<file path="config.mk">
export PLATFORM = asap7
export DESIGN_NAME = rev_cascade_sequencer
export DESIGN_NICKNAME = d
export VERILOG_FILES = /design/src/rtl/rev_seq_pkg.sv /design/src/rtl/rev_mct_gate.sv /design/src/rtl/rev_cascade_sequencer.sv
export SDC_FILE = /design/constraint.sdc
export NUM_CORES = 1
export LEC_CHECK = 0
export BUFFER_PORTS_ARGS = -buffer_cell BUFx2_ASAP7_75t_R
export CAP_MARGIN = 10
export CORE_AREA = 0.8 0.8 14.3 13.2
export CORNER = BC
export CTS_CLUSTER_SIZE = 24
export DETAILED_ROUTE_END_ITERATION = 10
export DIE_AREA = 0 0 15.1 14
export PLACE_DENSITY = 0.83
export SKIP_CTS_REPAIR_TIMING = 1
export SLEW_MARGIN = 10
export SYNTH_ARGS = -nofsm -noshare
export SYNTH_HDL_FRONTEND = slang
export SYNTH_SLANG_ARGS = --single-unit
</file>
<file path="constraint.sdc">
# times in ps, capacitances in fF
create_clock -name clk -period 216 [get_ports clk]
set_input_delay 10.8 -clock clk [delete_from_list [all_inputs] [get_ports clk]]
set_output_delay 10.8 -clock clk [all_outputs]
set_load 0.5 [all_outputs]
</file>
<file path="src/rtl/rev_seq_pkg.sv">
// Shared types and gate-word helpers for the reversible cascade sequencer.
package rev_seq_pkg;

  typedef enum logic [1:0] {IDLE, RUN, DONE} state_t;

  // Widest gate word the helpers accept; callers zero-extend into it.
  localparam int unsigned GATE_WORD_MAX = 64;

  // Gate word layout is {ctrl_mask, target}; tw is the target field width.
  function automatic logic [GATE_WORD_MAX-1:0] gate_mask(input logic [GATE_WORD_MAX-1:0] word,
                                                         input int unsigned tw);
    return word >> tw;
  endfunction

  function automatic logic [GATE_WORD_MAX-1:0] gate_target(input logic [GATE_WORD_MAX-1:0] word,
                                                           input int unsigned tw);
    return word & ((GATE_WORD_MAX'(1) << tw) - GATE_WORD_MAX'(1));
  endfunction

endpackage

</file>
<file path="src/rtl/rev_mct_gate.sv">
// Combinational multiple-control Toffoli gate over WIDTH lines.
module rev_mct_gate #(
  parameter int unsigned WIDTH = 4,
  parameter int unsigned TW    = 2
) (
  input  logic [WIDTH-1:0] lines,
  input  logic [WIDTH-1:0] mask,
  input  logic [TW-1:0]    target,
  output logic [WIDTH-1:0] lines_out
);

  logic [WIDTH-1:0] tbit;
  logic [WIDTH-1:0] mask_eff;
  logic             fire;

  // An out-of-range target shifts to zero, which makes the gate a no-op.
  always_comb begin
    tbit      = WIDTH'(1) << target;
    mask_eff  = mask & ~tbit;
    fire      = &(lines | ~mask_eff);
    lines_out = fire ? (lines ^ tbit) : lines;
  end

endmodule

</file>
<file path="src/rtl/rev_cascade_sequencer.sv">
// Runs a stored MCT gate program forward or in reverse, one gate per clock.
module rev_cascade_sequencer
  import rev_seq_pkg::*;
#(
  parameter int unsigned WIDTH = 4,
  parameter int unsigned DEPTH = 16
) (
  input  logic                       clk,
  input  logic                       rst_n,
  input  logic                       prog_we,
  input  logic [$clog2(DEPTH)-1:0]   prog_addr,
  input  logic [WIDTH+$clog2(WIDTH)-1:0] prog_wdata,
  input  logic [$clog2(DEPTH):0]     prog_len,
  input  logic                       start,
  input  logic                       dir,
  input  logic [WIDTH-1:0]           din,
  output logic                       busy,
  output logic                       done,
  output logic [WIDTH-1:0]           dout,
  output logic [$clog2(DEPTH)-1:0]   step_idx
);

  localparam int unsigned TW = $clog2(WIDTH);
  localparam int unsigned GW = WIDTH + TW;
  localparam int unsigned AW = $clog2(DEPTH);
  localparam int unsigned LW = AW + 1;

  state_t          state;
  logic [AW-1:0]   idx;
  logic [LW-1:0]   len_q;
  logic            dir_q;

  logic [GW-1:0]   mem [DEPTH];
  logic [GW-1:0]   cur_word;
  logic [WIDTH-1:0] cur_mask;
  logic [TW-1:0]   cur_target;
  logic [WIDTH-1:0] gate_lines;
  logic [LW-1:0]   len_c;
  logic            last_c;

  // Program memory is deliberately outside reset; writes only land while idle.
  always_ff @(posedge clk) begin
    if (prog_we && state == IDLE) mem[prog_addr] <= prog_wdata;
  end

  always_comb begin
    cur_word   = mem[idx];
    cur_mask   = WIDTH'(gate_mask(GATE_WORD_MAX'(cur_word), TW));
    cur_target = TW'(gate_target(GATE_WORD_MAX'(cur_word), TW));
    len_c      = (prog_len > LW'(DEPTH)) ? LW'(DEPTH) : prog_len;
    last_c     = dir_q ? (idx == '0) : (LW'(idx) == len_q - LW'(1));
  end

  rev_mct_gate #(.WIDTH(WIDTH), .TW(TW)) u_gate (
    .lines     (dout),
    .mask      (cur_mask),
    .target    (cur_target),
    .lines_out (gate_lines)
  );

  always_ff @(posedge clk) begin
    if (!rst_n) begin
      state    <= IDLE;
      busy     <= 1'b0;
      done     <= 1'b0;
      dout     <= '0;
      step_idx <= '0;
      idx      <= '0;
      len_q    <= '0;
      dir_q    <= 1'b0;
    end else begin
      case (state)
        IDLE: begin
          done <= 1'b0;
          if (start) begin
            dout  <= din;
            len_q <= len_c;
            dir_q <= dir;
            busy  <= 1'b1;
            // Reverse starts at the last gate; an empty program never underflows.
            idx   <= (dir && len_c != '0) ? AW'(len_c - LW'(1)) : '0;
            if (len_c == '0) begin
              state <= DONE;
              done  <= 1'b1;
            end else begin
              state <= RUN;
            end
          end
        end
        RUN: begin
          dout     <= gate_lines;
          step_idx <= idx;
          if (last_c) begin
            state <= DONE;
            done  <= 1'b1;
          end else begin
            idx <= dir_q ? idx - AW'(1) : idx + AW'(1);
          end
        end
        DONE: begin
          done  <= 1'b0;
          busy  <= 1'b0;
          state <= IDLE;
        end
        default: begin
          state <= IDLE;
          busy  <= 1'b0;
          done  <= 1'b0;
        end
      endcase
    end
  end

endmodule

</file>
==> Flow_metrics.wiki, run 1 <==
{| class="wikitable"
! Metric !! Value
|-
| Die outline area || 211.4 um2
|-
| Number of hold-slack violations in the final timing report || 0
|-
| Mean routed wirelength per cell || 2.097 um
|-
| Max_slew headroom || 73.48%
|-
| Synthesized-area fraction occupied by xor and xnor cells || 1.085%
|-
| Ranking of synthesized cells by instance count || 122 x DFFHQNx1_ASAP7_75t_R, 92 x NAND2x1_ASAP7_75t_R, 84 x AO21x1_ASAP7_75t_R
|-
| Adder-Cell Fraction of Synth Area || 0.2302%
|-
| Syn-to-layout area delta || 17.79%
|-
| Wire length of the first global-routing pass || 2868 um
|-
| Failing checks || negative setup slack
|-
| Synthesized-area fraction occupied by and/or/nand/nor cells || 24.38%
|-
| DP Cell Count || 825
|-
| Required arrival time at the worst endpoint || 273 ps
|-
| Crit path buffers/inverters || 2
|-
| Share of the synthesized area in the top cell type || 40.12%
|-
| Fraction of the mapped netlist area in compound gates || 26.83%
|-
| Initial DRC count || 149
|-
| Final critical path time including I/O delays and setup || 248.7 ps
|-
| Floorplan row count || 45
|-
| Worst slack on hold paths || 4.858 ps
|-
| Share of power burned in registers || 38.9%
|-
| Cell area after synthesis || 88.68 um2
|-
| Area contributors post-synth || DFFHQNx1_ASAP7_75t_R 40%, NAND2x1_ASAP7_75t_R 9.1%, AO21x1_ASAP7_75t_R 8.3%
|-
| Clock tree from TritonCTS || done
|-
| Arrival @ worst endpoint || 306 ps
|-
| Total routing usage reported by global routing || 10.69%
|-
| Ratio of cells with drive above 1 in the final layout || 40.59%
|-
| Max rail drop VDD || 9.571 mV
|-
| Number of max-slew violations in the final report || 0
|-
| Horizontal extent of the die || 15.10 um
|-
| Vias in the first global route || 5884
|-
| Pin count of the biggest net entering global routing || 25
|-
| Setup repair after global routing missed its margin || yes
|-
| Biggest fanout along the worst timing path || 8
|-
| Final GP Congestion || 0.6624
|-
| Setup violation total in the final timing report || 4
|-
| H-Tree Level Count || 4
|-
| Die height || 14 um
|-
| Count of buffers from port buffering || 33
|-
| Via count of the routed design || 6685
|-
| M2 WL || 695 um
|-
| Final cell count without fillers || 908
|-
| Cell taking the most area after synthesis || DFFHQNx1_ASAP7_75t_R
|-
| Length of routed M3 wiring || 952 um
|-
| Switching part of the total power || 28.52%
|-
| Tcrit/Tclk final || 115.2%
|-
| Avg Inst Size Synth || 0.1261 um2
|-
| Leak pwr || 67.14 nW
|-
| M4 WL || 220 um
|-
| Proportion of synthesized chip area in sequential cells || 40.12%
|-
| Hold Path Class || primary input to register
|-
| Diode count || 0
|-
| Total grt overflow || 0
|-
| Max Freq || 4020 MHz
|-
| Worst-case clock buffer depth || 2
|-
| Net switching component of the power || 1.088 mW
|-
| CTS sink cnt || 122
|-
| Setup slack after layout || -32.74 ps
|-
| Post-CTS clock slew at the launch and capture registers of the worst setup and hold paths || 10 ps
|-
| Logic pwr share || 34.2%
|-
| Core area || 163.4 um2
|-
| Part of the total power dissipated in the clock network || 27.0%
|-
| Clk Latency, worst-skew pair || 61 ps
|-
| Sort of element at the end of the critical path || register
|-
| Number of nets at the end of the flow || 832
|-
| Biggest cell delay along the critical path || 38 ps
|-
| Starting density of the core || 54.28%
|-
| Warnings from Yosys || 1
|-
| Detailed Routing Iterations Pass 1 || 4
|-
| Count of cell types in the netlist || 35
|-
| Worst path slowest cell || DFFHQNx1_ASAP7_75t_R
|-
| Final antenna-violating net count || 0
|-
| Post-route DRC || 0
|-
| Clock Tree Root || BUFx4_ASAP7_75t_R
|-
| Proportion of synthesized flip-flops having asynchronous set or reset || 0%
|-
| Most frequent cell after synthesis || DFFHQNx1_ASAP7_75t_R
|-
| CP cell instances || BUFx6f -> BUFx3 -> NAND2x1 -> OA211x2 -> OR3x1 -> OA211x2 -> OA21x2 -> OR5x1 -> OA211x2 -> AO22x2
|-
| Cell class contributing the biggest share of worst-path delay || compound AO/OA/AOI/OAI gates
|-
| Via-per-instance ratio || 7.362
|-
| Net count after synthesis || 728
|-
| Result of the run || complete, but fails checks
|-
| Cell seen most often among critical-path stages || OA211x2_ASAP7_75t_R
|-
| Max capacitance violation total || 0
|-
| Top Ports || 34
|-
| Final setup skew || 3.157 ps
|-
| Worst-margin pin slew || 84.85 ps
|-
| Cell Int Power || 2.728 mW
|-
| Sort of element at the start of the critical path || register
|-
| Gate count after technology mapping || 703
|-
| Combinational family with the most area after synthesis || compound AO/OA/AOI/OAI gates
|-
| #FFs+latches synth || 122
|-
| Post-Route WL || 1904 um
|-
| Areal power density over the cells || 36540 nW/um2
|-
| HPWL after DPL || 1280 um
|-
| WS Path Type || register to register
|-
| Primary FF master, synth || DFFHQNx1_ASAP7_75t_R
|-
| Number of buffers created by CTS || 17
|}
[cell families (layout without fill, tap and decap cells)]
kind of cell,after synthesis,in the layout
AND/OR/NAND/NOR,245,245
XOR/XNOR,6,6
flip-flops,122,122
AO/OA/AOI/OAI,220,220
adder cells (fa/ha/maj),1,1
buffers and inverters,109,224
[worst register-to-register path: stages, from the launching register on]
cell and delay, ps:
DFFHQNx1_ASAP7_75t_R 38, BUFx6f_ASAP7_75t_R 19, BUFx3_ASAP7_75t_R 19, NAND2x1_ASAP7_75t_R 6, OA211x2_ASAP7_75t_R 27, OR3x1_ASAP7_75t_R 20, OA211x2_ASAP7_75t_R 26, OA21x2_ASAP7_75t_R 21
OR5x1_ASAP7_75t_R 26, OA211x2_ASAP7_75t_R 23, AO22x2_ASAP7_75t_R 19
[power groups by stage]
stage / Clock (mW) / Combinational, mW / Sequential [mW]
finish: 1.03 / 1.30 / 1.48
global route: 1.06 / 1.35 / 1.49
CTS: 1.03 / 1.25 / 1.48
detailed placement: 0 / 1.24 / 1.50
global placement: 0 / 1.22 / 1.50
floorplan: 0 / 1.06 / 1.48
[path summary, 6_finish.rpt]
path                      from                    end  slack (ps)  cells past startpoint
max                   register   dout[0]$_SDFFE_PN0P_         -33                     10
min                prog_len[0]  len_q[0]$_SDFFE_PN0P_           5                      5
max reg2reg           register   dout[0]$_SDFFE_PN0P_         -33                     10
min reg2reg  done$_SDFFE_PN0P_      done$_SDFFE_PN0P_          37                      1
[registers in the layout, summed over array words and instances (netlist names), named ones only]
| name | flops |
|---|---|
| state | 2 |
| len_q | 5 |
| mem | 96 |
| dout | 4 |
| busy | 1 |
| done | 1 |
| step_idx | 4 |
| dir_q | 1 |
| idx | 4 |
[final cells by class]
class | count | area, um2
inverter | 61 | 2.726
clock buffer | 27 | 5.278
tap | 90 | 2.624
clock inverter | 3 | 0.2187
multi-input combinational | 472 | 46.71
timing repair buffer | 133 | 11.28
sequential | 122 | 35.60
fill | 752 | 58.92
[layout by cell type, fill, tap and decap left out, types with 2 or more instances in the layout]
master,count
INVx1_ASAP7_75t_R,59
INVx3_ASAP7_75t_R,3
NOR2x1_ASAP7_75t_R,58
AND4x1_ASAP7_75t_R,5
DFFHQNx1_ASAP7_75t_R,120
NAND2x1_ASAP7_75t_R,92
OAI22x1_ASAP7_75t_R,3
BUFx10_ASAP7_75t_R,16
AO211x2_ASAP7_75t_R,8
AOI21x1_ASAP7_75t_R,3
AO221x1_ASAP7_75t_R,2
BUFx12f_ASAP7_75t_R,2
BUFx12_ASAP7_75t_R,4
AND3x1_ASAP7_75t_R,22
BUFx3_ASAP7_75t_R,37
OR4x1_ASAP7_75t_R,4
OA21x2_ASAP7_75t_R,60
BUFx4f_ASAP7_75t_R,6
XNOR2x2_ASAP7_75t_R,5
AO33x2_ASAP7_75t_R,2
DFFHQNx2_ASAP7_75t_R,2
OR5x1_ASAP7_75t_R,2
BUFx6f_ASAP7_75t_R,8
AND2x2_ASAP7_75t_R,36
AO32x1_ASAP7_75t_R,5
OA211x2_ASAP7_75t_R,44
OA22x2_ASAP7_75t_R,3
AO21x1_ASAP7_75t_R,83
OR3x1_ASAP7_75t_R,23
BUFx2_ASAP7_75t_R,85
[stage by stage]
stage | cell area, um2 | utilization (%) | worst slack (ps) | total power, mW | setup TNS, ps
6_report | 104.5 | 63.94 | -32.74 | 3.817 | -128.0
5_1_grt | 104.5 | 63.94 | -36.85 | 3.906 | -146.7
4_1_cts | 100.2 | 61.31 | -30.44 | 3.761 | -119.3
3_5_place_dp | 94.67 | 57.95 | -33.00 | 2.746 | -128.9
3_3_place_gp | 94.67 | 57.95 | -30.86 | 2.725 | -120.0
2_1_floorplan | 89.13 | - | -21.61 | 2.543 | -76.01
[per-layer routing]
metal | global-route usage, % | share of wire (%)
M2 | 24.51 | 37
M3 | 21.85 | 50
M4 | 3.036 | 12
M5 | 2.492 | 1.9
M6 | 0 | 0
M7 | 0 | 0
(Power assumes the default switching activity.)
==> inputs of run 2 (changes only) <==
- CTS_CLUSTER_DIAMETER: not set -> 25
- CTS_CLUSTER_SIZE: 24 -> 14
- HOLD_SLACK_MARGIN: not set -> 10.0
==> Flow_metrics.wiki, run 2 (synthesized netlist as in run 1, its figures left out) <==
{| class="wikitable"
! Metric !! Value
|-
| Die outline area || 211.4 um2 (unchanged)
|-
| Hold-critical path depth || 4 (was 5)
|-
| Switching part of the total power || 28.46% (was 28.52%)
|-
| Failing checks || negative setup slack (unchanged)
|-
| Share of power burned in registers || 38.7% (was 38.9%)
|-
| Worst slack on hold paths || 11.24 ps (was 4.858 ps)
|-
| Hold Path Class || primary input to register (unchanged)
|-
| WS Path Type || register to register (unchanged)
|-
| Largest register FFs || 96 (unchanged)
|-
| Diode count || 0 (unchanged)
|-
| Required arrival time at the worst endpoint || 273 ps (about the same)
|-
| Count of buffers from port buffering || 33 (unchanged)
|-
| Horizontal extent of the die || 15.10 um (unchanged)
|-
| Worst-margin pin slew || 84.35 ps (was 84.85 ps)
|-
| Design area || 105.3 um2 (was 104.5 um2)
|-
| Cell Int Power || 2.740 mW (was 2.728 mW)
|-
| Core area || 163.4 um2 (unchanged)
|-
| Syn-to-layout area delta || 18.78% (was 17.79%)
|-
| M2 WL || 689 um (was 695 um)
|-
| Register-to-register setup slack || -33 ps (about the same)
|-
| Worst path slowest cell || DFFHQNx1_ASAP7_75t_R (unchanged)
|-
| Leak pwr || 67.72 nW (was 67.14 nW)
|-
| Max Freq || 4009 MHz (was 4020 MHz)
|-
| Final critical path time including I/O delays and setup || 249.5 ps (was 248.7 ps)
|-
| Biggest cell delay along the critical path || 48 ps (was 38 ps)
|-
| CP cell instances || BUFx6f -> NAND2x1 -> OA211x2 -> OR3x1 -> AO33x2 -> OA21x2 -> OA22x2 -> OR4x1 -> AO32x1 (was BUFx6f -> BUFx3 -> NAND2x1 -> OA211x2 -> OR3x1 -> OA211x2 -> OA21x2 -> OR5x1 -> OA211x2 -> AO22x2)
|-
| Via count of the routed design || 6738 (was 6685)
|-
| Biggest regs || mem (96), len_q (5) (unchanged)
|-
| HPWL after DPL || 1280 um (unchanged)
|-
| H-Tree Level Count || 4 (unchanged)
|-
| Number of nets at the end of the flow || 844 (was 832)
|-
| Sort of element at the start of the critical path || register (unchanged)
|-
| Net switching component of the power || 1.090 mW (was 1.088 mW)
|-
| Length of routed M3 wiring || 941 um (was 952 um)
|-
| Detailed Routing Iterations Pass 1 || 4 (unchanged)
|-
| Post-route DRC || 0 (unchanged)
|-
| Pin count of the biggest net entering global routing || 25 (unchanged)
|-
| Sort of element at the end of the critical path || register (unchanged)
|-
| Max capacitance violation total || 0 (unchanged)
|-
| Crit path buffers/inverters || 1 (was 2)
|-
| Post-Route WL || 1883 um (was 1904 um)
|-
| Clock tree from TritonCTS || done (unchanged)
|-
| Final setup skew || 3.159 ps (was 3.157 ps)
|-
| Logic pwr share || 34.5% (was 34.2%)
|-
| Origin of the worst min-delay path || rst_n (was prog_len[0])
|-
| Total placed instance area || 94.67 um2 (unchanged)
|-
| Via-per-instance ratio || 7.324 (was 7.362)
|-
| Die height || 14 um (unchanged)
|-
| Setup repair after global routing missed its margin || yes (unchanged)
|-
| Clock Tree Root || BUFx4_ASAP7_75t_R (unchanged)
|-
| Highest-count cells in the layout ignoring fill and taps || 120 x DFFHQNx1_ASAP7_75t_R, 97 x BUFx2_ASAP7_75t_R, 92 x NAND2x1_ASAP7_75t_R (was 120 x DFFHQNx1_ASAP7_75t_R, 92 x NAND2x1_ASAP7_75t_R, 85 x BUFx2_ASAP7_75t_R)
|-
| Worst path depth || 9 (was 10)
|-
| Ratio of cells with drive above 1 in the final layout || 41.45% (was 40.59%)
|-
| Floorplan row count || 45 (unchanged)
|-
| Top Ports || 34 (unchanged)
|-
| Max rail drop VDD || 9.609 mV (was 9.571 mV)
|-
| Post-CTS clock slew at the launch and capture registers of the worst setup and hold paths || 11 ps (was 10 ps)
|-
| Arrival @ worst endpoint || 306 ps (about the same)
|-
| Cell class contributing the biggest share of worst-path delay || compound AO/OA/AOI/OAI gates (unchanged)
|-
| Total grt overflow || 0 (unchanged)
|-
| Mean routed wirelength per cell || 2.047 um (was 2.097 um)
|-
| Endpoint of the worst register-to-register path || dout[1]$_SDFFE_PN0P_ (was dout[0]$_SDFFE_PN0P_)
|-
| Reg with most FFs || mem (unchanged)
|-
| Number of hold-slack violations in the final timing report || 0 (unchanged)
|-
| Areal power density over the cells || 36360 nW/um2 (was 36540 nW/um2)
|-
| Number of max-slew violations in the final report || 0 (unchanged)
|-
| Wire length of the first global-routing pass || 2868 um (unchanged)
|-
| Vias in the first global route || 5884 (unchanged)
|-
| Most common cell after layout, fill and taps aside || DFFHQNx1_ASAP7_75t_R (unchanged)
|-
| Number of buffers created by CTS || 17 (unchanged)
|-
| Setup slack after layout || -33.47 ps (was -32.74 ps)
|-
| Setup violation total in the final timing report || 4 (unchanged)
|-
| Max_slew headroom || 73.64% (was 73.48%)
|-
| Tcrit/Tclk final || 115.5% (was 115.2%)
|-
| Worst setup slack before clock tree synthesis || -33.00 ps (unchanged)
|-
| Cell count of the worst reg-to-reg path || 9 (was 10)
|-
| Final GP Congestion || 0.6624 (unchanged)
|-
| Biggest fanout along the worst timing path || 15 (was 8)
|-
| Total routing usage reported by global routing || 10.69% (unchanged)
|-
| M4 WL || 209 um (was 220 um)
|-
| Part of the total power dissipated in the clock network || 26.8% (was 27.0%)
|-
| Starting density of the core || 54.28% (unchanged)
|-
| Result of the run || complete, but fails checks (unchanged)
|-
| Clk Latency, worst-skew pair || 62 ps (was 61 ps)
|-
| Final antenna-violating net count || 0 (unchanged)
|-
| Initial DRC count || 147 (was 149)
|-
| Worst-case clock buffer depth || 2 (unchanged)
|-
| CTS sink cnt || 122 (unchanged)
|}
## run 2: cell count changes in the layout (fill, tap and decap cells not counted)
cell,previous run,this run
BUFx2_ASAP7_75t_R,85,97
## run 2: worst max path at each step
stage | to | from | slack [ps]
after floorplan | dout[0]$_SDFFE_PN0P_ | register | -22
after global placement | dout[3]$_SDFFE_PN0P_ | register | -31
after detailed placement | dout[3]$_SDFFE_PN0P_ | register | -33
after CTS | dout[1]$_SDFFE_PN0P_ | register | -30
after global routing | dout[1]$_SDFFE_PN0P_ | register | -37
final | dout[1]$_SDFFE_PN0P_ | register | -33
## run 2: per-layer routing
layer  part of all wire (%)  GRT usage, %  up-vias
M1                        -             -     2611
M2                       37         24.51     3645
M3                       50         21.85      432
M4                       11         3.036       50
M5                      2.3         2.492        0
M6                        0             0        0
M7                        0             0        -
## run 2: layout make-up
type	instances	area, um2
clock buffers	27	5.278
clock inverters	3	0.2187
fillers	754	58.04
inverters	61	2.726
multi-input cells	472	46.71
flip-flops and latches	122	35.60
well taps	90	2.624
repair buffers	145	12.16
## run 2: tightest hold or removal path, cell delays in order
cell	delay, ps
BUFx2_ASAP7_75t_R	10
BUFx2_ASAP7_75t_R	12
BUFx2_ASAP7_75t_R	28
AND3x1_ASAP7_75t_R	20
## run 2: stage by stage
stage	utilization [%]	power [mW]	cells	setup TNS, ps
floorplan	-	2.543	703	-76.01
global placement	57.95	2.725	825	-120.0
detailed placement	57.95	2.746	825	-128.9
CTS	61.31	3.761	855	-119.3
global route	64.47	3.922	920	-148.4
finish	64.47	3.830	920	-128.4
## run 2: power by group through the flow
stage          clock [mW]  combinational [mW]  sequential, mW
2_1_floorplan           0                1.06            1.48
3_3_place_gp            0                1.22            1.50
3_5_place_dp            0                1.24            1.50
4_1_cts              1.03                1.25            1.48
5_1_grt              1.06                1.37            1.49
6_report             1.03                1.32            1.48
==> inputs of run 3 (changes only) <==
- CORE_AREA: 0.8 0.8 14.3 13.2 -> 2 2 15.5 14.4
- DIE_AREA: 0 0 15.1 14 -> 0 0 17.5 16.4
- SYNTH_HIERARCHICAL: not set -> 1
- SYNTH_MINIMUM_KEEP_SIZE: not set -> 0
==> Flow_metrics.wiki, run 3 <==
{| class="wikitable"
! Metric !! Value
|-
| Result of the run || complete, but fails checks (unchanged)
|-
| Failing checks || negative setup slack (unchanged)
|-
| Net count after synthesis || 744 (was 728)
|-
| Starting density of the core || 54.32% (was 54.28%)
|-
| Die outline area || 287.0 um2 (was 211.4 um2)
|-
| Core area || 163.4 um2 (unchanged)
|-
| Primary FF master, synth || DFFHQNx1_ASAP7_75t_R (unchanged)
|-
| HPWL after DPL || 1349 um (was 1280 um)
|-
| Initial DRC count || 236 (was 147)
|-
| Max_slew headroom || 72.82% (was 73.64%)
|-
| Max rail drop VDD || 10.14 mV (was 9.609 mV)
|-
| Avg Inst Size Synth || 0.1234 um2 (was 0.1261 um2)
|-
| Number of max-slew violations in the final report || 0 (unchanged)
|-
| Max capacitance violation total || 0 (unchanged)
|-
| Post-Route WL || 2025 um (was 1883 um)
|-
| Setup slack after layout || -76.37 ps (was -33.47 ps)
|-
| Syn-to-layout area delta || 24.35% (was 18.78%)
|-
| Cell taking the most area after synthesis || DFFHQNx1_ASAP7_75t_R (unchanged)
|-
| Setup TNS || -299.4 ps (was -128.4 ps)
|-
| Most common cell after layout, fill and taps aside || DFFHQNx1_ASAP7_75t_R (unchanged)
|-
| Post-CTS clock slew at the launch and capture registers of the worst setup and hold paths || 11 ps (about the same)
|-
| Diode count || 0 (unchanged)
|-
| Die height || 16.40 um (was 14 um)
|-
| Ratio of cells with drive above 1 in the final layout || 44.26% (was 41.45%)
|-
| Area contributors post-synth || DFFHQNx1_ASAP7_75t_R 40%, NAND2x1_ASAP7_75t_R 10%, AO21x1_ASAP7_75t_R 8.5% (was DFFHQNx1_ASAP7_75t_R 40%, NAND2x1_ASAP7_75t_R 9.1%, AO21x1_ASAP7_75t_R 8.3%)
|-
| Proportion of synthesized flip-flops having asynchronous set or reset || 0% (unchanged)
|-
| WS Path Type || register to register (unchanged)
|-
| Number of buffers created by CTS || 17 (unchanged)
|-
| Pin count of the biggest net entering global routing || 29 (was 25)
|-
| #FFs+latches synth || 122 (unchanged)
|-
| H-Tree Level Count || 4 (unchanged)
|-
| Required arrival time at the worst endpoint || 272 ps (was 273 ps)
|-
| Ranking of synthesized cells by instance count || 122 x DFFHQNx1_ASAP7_75t_R, 102 x NAND2x1_ASAP7_75t_R, 86 x AO21x1_ASAP7_75t_R (was 122 x DFFHQNx1_ASAP7_75t_R, 92 x NAND2x1_ASAP7_75t_R, 84 x AO21x1_ASAP7_75t_R)
|-
| Via-per-instance ratio || 7.021 (was 7.324)
|-
| Setup repair after global routing missed its margin || yes (unchanged)
|-
| Final critical path time including I/O delays and setup || 292.4 ps (was 249.5 ps)
|-
| Synthesized-area fraction occupied by and/or/nand/nor cells || 23.54% (was 24.38%)
|-
| Largest register FFs || 96 (unchanged)
|-
| Proportion of synthesized chip area in sequential cells || 40.09% (was 40.12%)
|-
| Synthesized-area fraction occupied by xor and xnor cells || 1.840% (was 1.085%)
|-
| Top Ports || 34 (unchanged)
|-
| CTS sink cnt || 122 (unchanged)
|-
| Count of cell types in the netlist || 37 (was 35)
|-
| Worst-case clock buffer depth || 2 (unchanged)
|-
| Reg with most FFs || mem (unchanged)
|-
| Post-route DRC || 0 (unchanged)
|-
| Sort of element at the start of the critical path || register (unchanged)
|-
| Via count of the routed design || 7056 (was 6738)
|-
| Max Freq || 3420 MHz (was 4009 MHz)
|-
| Biggest regs || mem (96), len_q (5) (unchanged)
|-
| Areal power density over the cells || 33680 nW/um2 (was 36360 nW/um2)
|-
| Sort of element at the end of the critical path || register (unchanged)
|-
| Clock Tree Root || BUFx4_ASAP7_75t_R (unchanged)
|-
| Final setup skew || 3.450 ps (was 3.159 ps)
|-
| Vias in the first global route || 6302 (was 5884)
|-
| Biggest fanout along the worst timing path || 13 (was 15)
|-
| Wire length of the first global-routing pass || 2995 um (was 2868 um)
|-
| Total power || 3.716 mW (was 3.830 mW)
|-
| Arrival @ worst endpoint || 349 ps (was 306 ps)
|-
| Most frequent cell after synthesis || DFFHQNx1_ASAP7_75t_R (unchanged)
|-
| Final GP Congestion || 0.5750 (was 0.6624)
|-
| Leak pwr || 70.53 nW (was 67.72 nW)
|-
| Highest-count cells in the layout ignoring fill and taps || 121 x DFFHQNx1_ASAP7_75t_R, 109 x BUFx2_ASAP7_75t_R, 102 x NAND2x1_ASAP7_75t_R (was 120 x DFFHQNx1_ASAP7_75t_R, 97 x BUFx2_ASAP7_75t_R, 92 x NAND2x1_ASAP7_75t_R)
|-
| Warnings from Yosys || 33 (was 1)
|-
| Number of nets at the end of the flow || 929 (was 844)
|-
| Horizontal extent of the die || 17.50 um (was 15.10 um)
|-
| Cell area after synthesis || 88.75 um2 (was 88.68 um2)
|-
| Clk Latency, worst-skew pair || 62 ps (about the same)
|-
| Detailed Routing Iterations Pass 1 || 4 (unchanged)
|-
| Hold Path Class || primary input to register (unchanged)
|-
| Combinational family with the most area after synthesis || compound AO/OA/AOI/OAI gates (unchanged)
|-
| Adder-Cell Fraction of Synth Area || 0.2300% (was 0.2302%)
|-
| Setup violation total in the final timing report || 4 (unchanged)
|-
| Final antenna-violating net count || 0 (unchanged)
|-
| Share of the synthesized area in the top cell type || 40.09% (was 40.12%)
|-
| Mean routed wirelength per cell || 2.015 um (was 2.047 um)
|-
| Fraction of the mapped netlist area in compound gates || 26.24% (was 26.83%)
|-
| Gate count after technology mapping || 719 (was 703)
|-
| Worst-margin pin slew || 86.98 ps (was 84.35 ps)
|-
| Clock tree from TritonCTS || done (unchanged)
|-
| Total grt overflow || 0 (unchanged)
|-
| Total routing usage reported by global routing || 8.063% (was 10.69%)
|-
| Count of buffers from port buffering || 33 (unchanged)
|-
| Floorplan row count || 45 (unchanged)
|-
| Number of hold-slack violations in the final timing report || 0 (unchanged)
|-
| Tcrit/Tclk final || 135.4% (was 115.5%)
|}
## run 3: changes by cell type in the layout (fill, tap and decap cells not counted), sizes merged, moves of 4 or more
cell | before | now
AO32 | 5 | 1
OA21 | 60 | 70
NOR2 | 59 | 46
OA211 | 44 | 56
AND4 | 5 | 12
INV | 64 | 88
BUF | 172 | 235
AND2 | 37 | 12
NAND2 | 92 | 102
AO211 | 8 | 0
OR3 | 23 | 28
## run 3: power by group
| group | internal, mW | switching, mW |
|---|---|---|
| combinational | 0.828 | 0.536 |
| sequential | 1.24 | 0.148 |
| clock | 0.615 | 0.352 |
## run 3: worst paths after layout
check / endpoint / depth (start not counted) / from / slack (ps)
setup / recovery: dout[0]$_SDFFE_PN0P_ / 12 / register / -76
hold / removal: mem[7][3]$_DFFE_PP_ / 4 / prog_addr[1] / 13
hold reg to reg: mem[2][2]$_DFFE_PP_ / 2 / mem[2][2]$_DFFE_PP_ / 47
setup reg to reg: dout[0]$_SDFFE_PN0P_ / 12 / register / -76
## run 3: cell type report
| cell class | instances | area (um2) |
|---|---|---|
| fillers | 768 | 53.01 |
| clock buffers | 26 | 4.797 |
| multi-input cells | 470 | 46.01 |
| well taps | 90 | 2.624 |
| inverters | 84 | 3.762 |
| repair buffers | 209 | 17.25 |
| clock inverters | 4 | 0.3208 |
| flip-flops and latches | 122 | 35.59 |
## run 3: metrics by stage
step           worst slack (ps)  instances  cell area (um2)  util, %  hold slack [ps]
4_1_cts                  -76.69        930            104.7    64.09           -27.30
6_report                 -76.37       1005            110.4    67.55            12.98
3_5_place_dp             -77.12        900            99.58    60.95            37.77
3_3_place_gp             -71.86        900            99.58    60.95            37.45
2_1_floorplan            -60.85        719            89.36        -            14.38
5_1_grt                  -82.06       1005            110.4    67.55            10.49
## run 3: critical path, stage by stage (launching register included)
cell                  delay (ps)
DFFHQNx2_ASAP7_75t_R          51
BUFx6f_ASAP7_75t_R            21
INVx3_ASAP7_75t_R             11
OA211x2_ASAP7_75t_R           29
OR3x1_ASAP7_75t_R             22
AND3x1_ASAP7_75t_R            14
AO21x1_ASAP7_75t_R            19
AO22x2_ASAP7_75t_R            21
OR4x1_ASAP7_75t_R             30
XNOR2x1_ASAP7_75t_R           17
AND3x1_ASAP7_75t_R            13
AO21x1_ASAP7_75t_R            16
OA211x2_ASAP7_75t_R           21
## run 3: cells by family after synthesis
family,after synthesis
xor+xnor,10
fa+ha+maj,1
flops,122
compound gates,227
buf+inv,127
simple gates,232
## run 3: per-layer routing
metal / part of all wire [%] / wire [um] / vias to the layer above / track usage (%)
M1: - / - / 2794 / -
M2: 37 / 748 / 3777 / 18.61
M3: 50 / 1014 / 448 / 16.02
M4: 11 / 224 / 37 / 2.494
M5: 1.8 / 37 / 0 / 1.955
M6: 0 / 0 / 0 / 0
M7: 0 / 0 / - / 0
